## config.mk

```make
export PLATFORM = ihp-sg13g2
export DESIGN_NAME = change_dispenser
export DESIGN_NICKNAME = d
export VERILOG_FILES = /design/src/rtl/change_dispenser.sv
export SDC_FILE = /design/constraint.sdc
export NUM_CORES = 1
export LEC_CHECK = 0
export ABC_CLOCK_PERIOD_IN_PS = 3040
export BUFFER_PORTS_ARGS = -buffer_cell sg13g2_buf_2
export CAP_MARGIN = 5
export CORE_AREA = 35 35 186 189
export DETAILED_ROUTE_END_ITERATION = 7
export DIE_AREA = 0 0 221 224
export GPL_TIMING_DRIVEN = 0
export PLACE_DENSITY = 0.74
export RECOVER_POWER = 100
export SETUP_SLACK_MARGIN = 0.4
export SLEW_MARGIN = 0
export SYNTH_ARGS = -nofsm -noshare
export SYNTH_HDL_FRONTEND = slang
export SYNTH_SLANG_ARGS = --single-unit
```

## constraint.sdc

```tcl
create_clock -name clk -period 3.04 [get_ports clk]
set_input_delay 0.152 -clock clk [delete_from_list [all_inputs] [get_ports clk]]
set_output_delay 0.152 -clock clk [all_outputs]
set_load 0.02 [all_outputs]
```

## src/rtl/change_dispenser.sv

```systemverilog
// Pays out a change amount as 10/5/1 coins, largest first, within the 10/5 coin stock.
// Coins go to the hopper one per valid/ready handshake; done pulses once the amount is paid.
//
// state | meaning
// ------+---------------------------------------------------------------
// IDLE  | change_ready high, waiting for a change request
// PAY   | presenting the selected coin to the hopper until remaining is 0
// DONE  | one-cycle done pulse, then back to IDLE
module change_dispenser #(
    parameter int unsigned INIT_TEN  = 16,
    parameter int unsigned INIT_FIVE = 16,
    parameter int unsigned STOCK_W   = 16
) (
    input  logic               clk,
    input  logic               reset,
    input  logic               change_valid,
    input  logic [31:0]        change_amount,
    output logic               change_ready,
    output logic               coin_valid,
    output logic [31:0]        coin_value,
    input  logic               coin_ready,
    output logic               done,
    output logic [31:0]        paid_total,
    output logic [STOCK_W-1:0] ten_left,
    output logic [STOCK_W-1:0] five_left
);

    typedef enum logic [1:0] {
        IDLE = 2'd0,
        PAY  = 2'd1,
        DONE = 2'd2
    } state_t;

    state_t      state, state_next;
    logic [31:0] remaining;
    logic [31:0] sel_coin;
    logic        sel_ten;
    logic        sel_five;
    logic        accept;
    logic        handshake;
    logic [31:0] remaining_after;

    // Selection depends only on registered state, so it cannot move while the hopper stalls.
    always_comb begin
        sel_ten  = 1'b0;
        sel_five = 1'b0;
        sel_coin = 32'd1;
        if (remaining >= 32'd10 && ten_left != '0) begin
            sel_ten  = 1'b1;
            sel_coin = 32'd10;
        end else if (remaining >= 32'd5 && five_left != '0) begin
            sel_five = 1'b1;
            sel_coin = 32'd5;
        end
    end

    assign accept          = (state == IDLE) && change_valid;
    assign handshake       = (state == PAY) && coin_ready;
    assign remaining_after = remaining - sel_coin;

    always_comb begin
        state_next   = state;
        change_ready = 1'b0;
        coin_valid   = 1'b0;
        coin_value   = 32'd0;
        done         = 1'b0;
        case (state)
            IDLE: begin
                change_ready = 1'b1;
                if (change_valid) begin
                    state_next = (change_amount == 32'd0) ? DONE : PAY;
                end
            end
            PAY: begin
                coin_valid = 1'b1;
                coin_value = sel_coin;
                if (coin_ready && remaining_after == 32'd0) begin
                    state_next = DONE;
                end
            end
            DONE: begin
                done       = 1'b1;
                state_next = IDLE;
            end
            default: begin
                state_next = IDLE;
            end
        endcase
    end

    always_ff @(posedge clk or negedge reset) begin
        if (!reset) begin
            state <= IDLE;
        end else begin
            state <= state_next;
        end
    end

    always_ff @(posedge clk or negedge reset) begin
        if (!reset) begin
            remaining  <= 32'd0;
            paid_total <= 32'd0;
        end else if (accept) begin
            remaining  <= change_amount;
            paid_total <= 32'd0;
        end else if (handshake) begin
            remaining  <= remaining_after;
            paid_total <= paid_total + sel_coin;
        end
    end

    always_ff @(posedge clk or negedge reset) begin
        if (!reset) begin
            ten_left  <= STOCK_W'(INIT_TEN);
            five_left <= STOCK_W'(INIT_FIVE);
        end else if (handshake) begin
            if (sel_ten) begin
                ten_left <= ten_left - STOCK_W'(1);
            end
            if (sel_five) begin
                five_left <= five_left - STOCK_W'(1);
            end
        end
    end

endmodule

```

==> run_results.csv <==
group,metric,value,unit
run_status,status,"finished, violations left",
run_status,violations,"fanout limit",
floorplan,core-area,22800,um2
route,vias_per_cell,6.05,
yosys,syn_inst,655,
sta,period_needed,2.67,ns
yosys,syn_avg_cell_area,15.4,um2
yosys,synth.mux.area_fraction,0.360,%
grt,gr-usage-all-layers,6.81,%
hold_path,holdPathEnd,"remaining[13]$_DFFE_PN0P_",
clocking,hold_buffers,0,
power_and_ir_drop,p_leak,0.724,uW
yosys,synthDistinctLibCells,31,
grt,grt_pass1_wl,38200,um
yosys,synth-xor-area-share,6.77,%
route,vias,5147,
clocking,cts_buffer_depth,2,
critical_path,start_kind,"flop",
sta,fmax,0.375,GHz
power_and_ir_drop,p_sw,1190,uW
critical_path,r2r_start,"remaining[8]$_DFFE_PN0P_",
yosys,ys_warn_count,1,
floorplan,start_util,44.2,%
clocking,cts_num_sinks,98,
clocking,path_clk_slew,0.03,ns
yosys,synth_comb_area_leader,"simple AND/OR/NAND/NOR gates",
clocking,cts_root_buf,"buf_8",
floorplan,num_rows,40,
clocking,clk_latency,0.30,ns
hold_path,hp-class,"in -> reg",
clocking,cts_max_level,4,
final_layout,syn2layout_area_growth,20.7,%
sta,setup_viol,0,
power_and_ir_drop,comb_power_share,21.6,%
power_and_ir_drop,finalPower,4510,uW
yosys,synth_commonest_cells,"98 x dfrbpq_1, 67 x nand2_1, 56 x nor2_1",
yosys,synthSimpleGateAreaFrac,28.3,%
yosys,ys.flop_type,"dfrbpq_1",
critical_path,reg2regPathDepth,14,
job,cap_violations,0,
final_layout,diodes,0,
grt,antenna_found_initial,0,
route,wirelength,25800,um
grt,grt_max_degree,17,
route,wl_per_cell,30.3,um
sta,setup-tns-final,0,ns
yosys,synth.yosys.seq_area_share,47.7,%
yosys,synth_top_area_share,47.7,%
sta,finClkSkew,0.00604,ns
floorplan,die_area,49500,um2
yosys,synth_compound_area_share,10.3,%
yosys,ys_ff_latch,98,
sta,slew_headroom,85.6,%
route,drc,0,
power_and_ir_drop,pwr-share-seq,51.6,%
placed_design,port_buffers,106,
yosys,yosys.area.top_type,"dfrbpq_1",
final_layout,nNetsFinal,875,
floorplan,io_pins,135,
grt,gr-total-overflow,0,
route,drt_pass1_iterations,4,
sta,drv_slew,0,
route,ant_nets,0,
sta,hold_viol_final,0,
clocking,cts_tree,"built",
critical_path,crit_type,"reg -> reg",
critical_path,end_kind,"flop",
sta,drv_fanout,1,
critical_path,cp.required,3.22,ns
critical_path,cp_max_fo,8,
hold_path,worstHoldPathCells,3,
power_and_ir_drop,internal_power,3320,uW
power_and_ir_drop,power_density,371,nW/um2
power_and_ir_drop,p_sw_share,26.4,%
placed_design,gp_congestion,0.550,
critical_path,r2r_slack,0.37,ns
sta,rsz0062_at_grt,"no",
sta,worstMarginPinSlew,0.360,ns
yosys,ys_top_cells_by_area,"dfrbpq_1 48%, nand3_1 4.9%, nand2_1 4.8%",
hold_path,hp-start,"change_amount[13]",
grt,grt_pass1_vias,5290,
yosys,synth_area,10100,um2
placed_design,hpwl,20700,um
floorplan,die_height,224,um
floorplan,taps,0,
route,drt_iter0_drc,265,
power_and_ir_drop,clkPwrFrac,26.8,%
power_and_ir_drop,vdd_drop_max,7.69,mV
clocking,cts_buffers,17,
yosys,yosysMostFrequentCell,"dfrbpq_1",
critical_path,cp.arrival,2.85,ns
critical_path,r2r_end,"state[0]$_DFFE_PN0P_",
final_layout,final_layout_size_suffix_gt1_share,7.76,%
floorplan,die_w,221,um
sta,finalCritPeriodShare,87.7,%
## power by group through the flow
stage	logic, uW	clock network [uW]	registers (uW)
global placement	965	0	2340
finish	975	1210	2330
global route	1080	1280	2360
detailed placement	994	0	2340
floorplan	599	0	2370
CTS	1000	1230	2330
## what timing repair did
item,4_1_cts,5_1_grt
pin swaps,2,2
gates resized for setup,0,5
setup buffers,0,2
setup endpoints to repair,1,9
## metrics by stage
stage	instances	utilization (%)	area (um2)	hold WS, ns	worst slack (ns)
2_1_floorplan	682	-	10300	0.249	0.901
3_3_place_gp	788	49.3	11200	0.276	0.535
3_5_place_dp	818	50.2	11400	0.280	0.420
4_1_cts	849	53.9	12300	0.0373	0.429
5_1_grt	851	53.3	12200	0.0346	0.219
6_report	851	53.3	12200	0.0531	0.374
## worst max-delay path, cell delays in order (launching register included)
cell	delay, ns
dfrbpq_1	0.24
nor4_1	0.27
and4_1	0.23
buf_1	0.17
nand3_1	0.17
a221oi_1	0.17
buf_2	0.16
o21ai_1	0.09
buf_4	0.11
or4_1	0.20
buf_1	0.12
xnor2_1	0.13
nor4_1	0.17
nand4_1	0.17
a21o_1	0.15
## worst max-delay path by stage
stage	startpoint	to	slack, ns	depth (start not counted)
2_1_floorplan	remaining[8]$_DFFE_PN0P_	state[0]$_DFFE_PN0P_	0.90	14
3_3_place_gp	remaining[8]$_DFFE_PN0P_	state[0]$_DFFE_PN0P_	0.54	14
3_5_place_dp	remaining[10]$_DFFE_PN0P_	state[0]$_DFFE_PN0P_	0.42	15
4_1_cts	remaining[13]$_DFFE_PN0P_	state[0]$_DFFE_PN0P_	0.43	15
5_1_grt	remaining[8]$_DFFE_PN0P_	state[0]$_DFFE_PN0P_	0.22	14
6_report	remaining[8]$_DFFE_PN0P_	state[0]$_DFFE_PN0P_	0.37	14
## logic make-up after synthesis
group,after synthesis
AND/OR/NAND/NOR,311
buffers and inverters,93
flip-flops,98
XOR/XNOR,47
multiplexers,2
AO/OA/AOI/OAI,103
other,1
## layer usage
layer	vias to the layer above	wire (um)	track usage [%]	share of wire, %
Metal5	-	46	0	0.18
Metal4	6	872	0	3.4
Metal3	120	12300	11.8	48
Metal2	2349	12500	15.8	49
Metal1	2672	-	-	-
## final cells by class
cell class / instances / area, um2
clock inverters: 14 / 76.2
plain buffers: 63 / 477
inverters: 30 / 163
repair buffers: 138 / 1070
flip-flops and latches: 98 / 4800
multi-input cells: 463 / 4620
fillers: 1324 / 10600
clock buffers: 17 / 749
tie cells: 28 / 203
## cells in the final DEF (no fill, tap or decap), drive strengths merged
cell type,instances
nand2,67
or2,7
tielo,28
mux2,2
xor2,22
nor2b,11
inv,44
a221oi,8
dfrbpq,98
buf,218
a21o,7
nor2,56
a21oi,25
or4,4
or3,2
nand3,54
and2,15
nor3,20
a22oi,17
nand2b,16
nand4,14
xnor2,25
o21ai,46
nor4,24
nand3b,8
and3,6
and4,7
## state kept, by name, summed over array words and instances, names as in the netlist
register / cells
state: 2
five_left: 16
paid_total: 32
remaining: 32
ten_left: 16
Note: power is estimated with default switching activity, not from simulation.
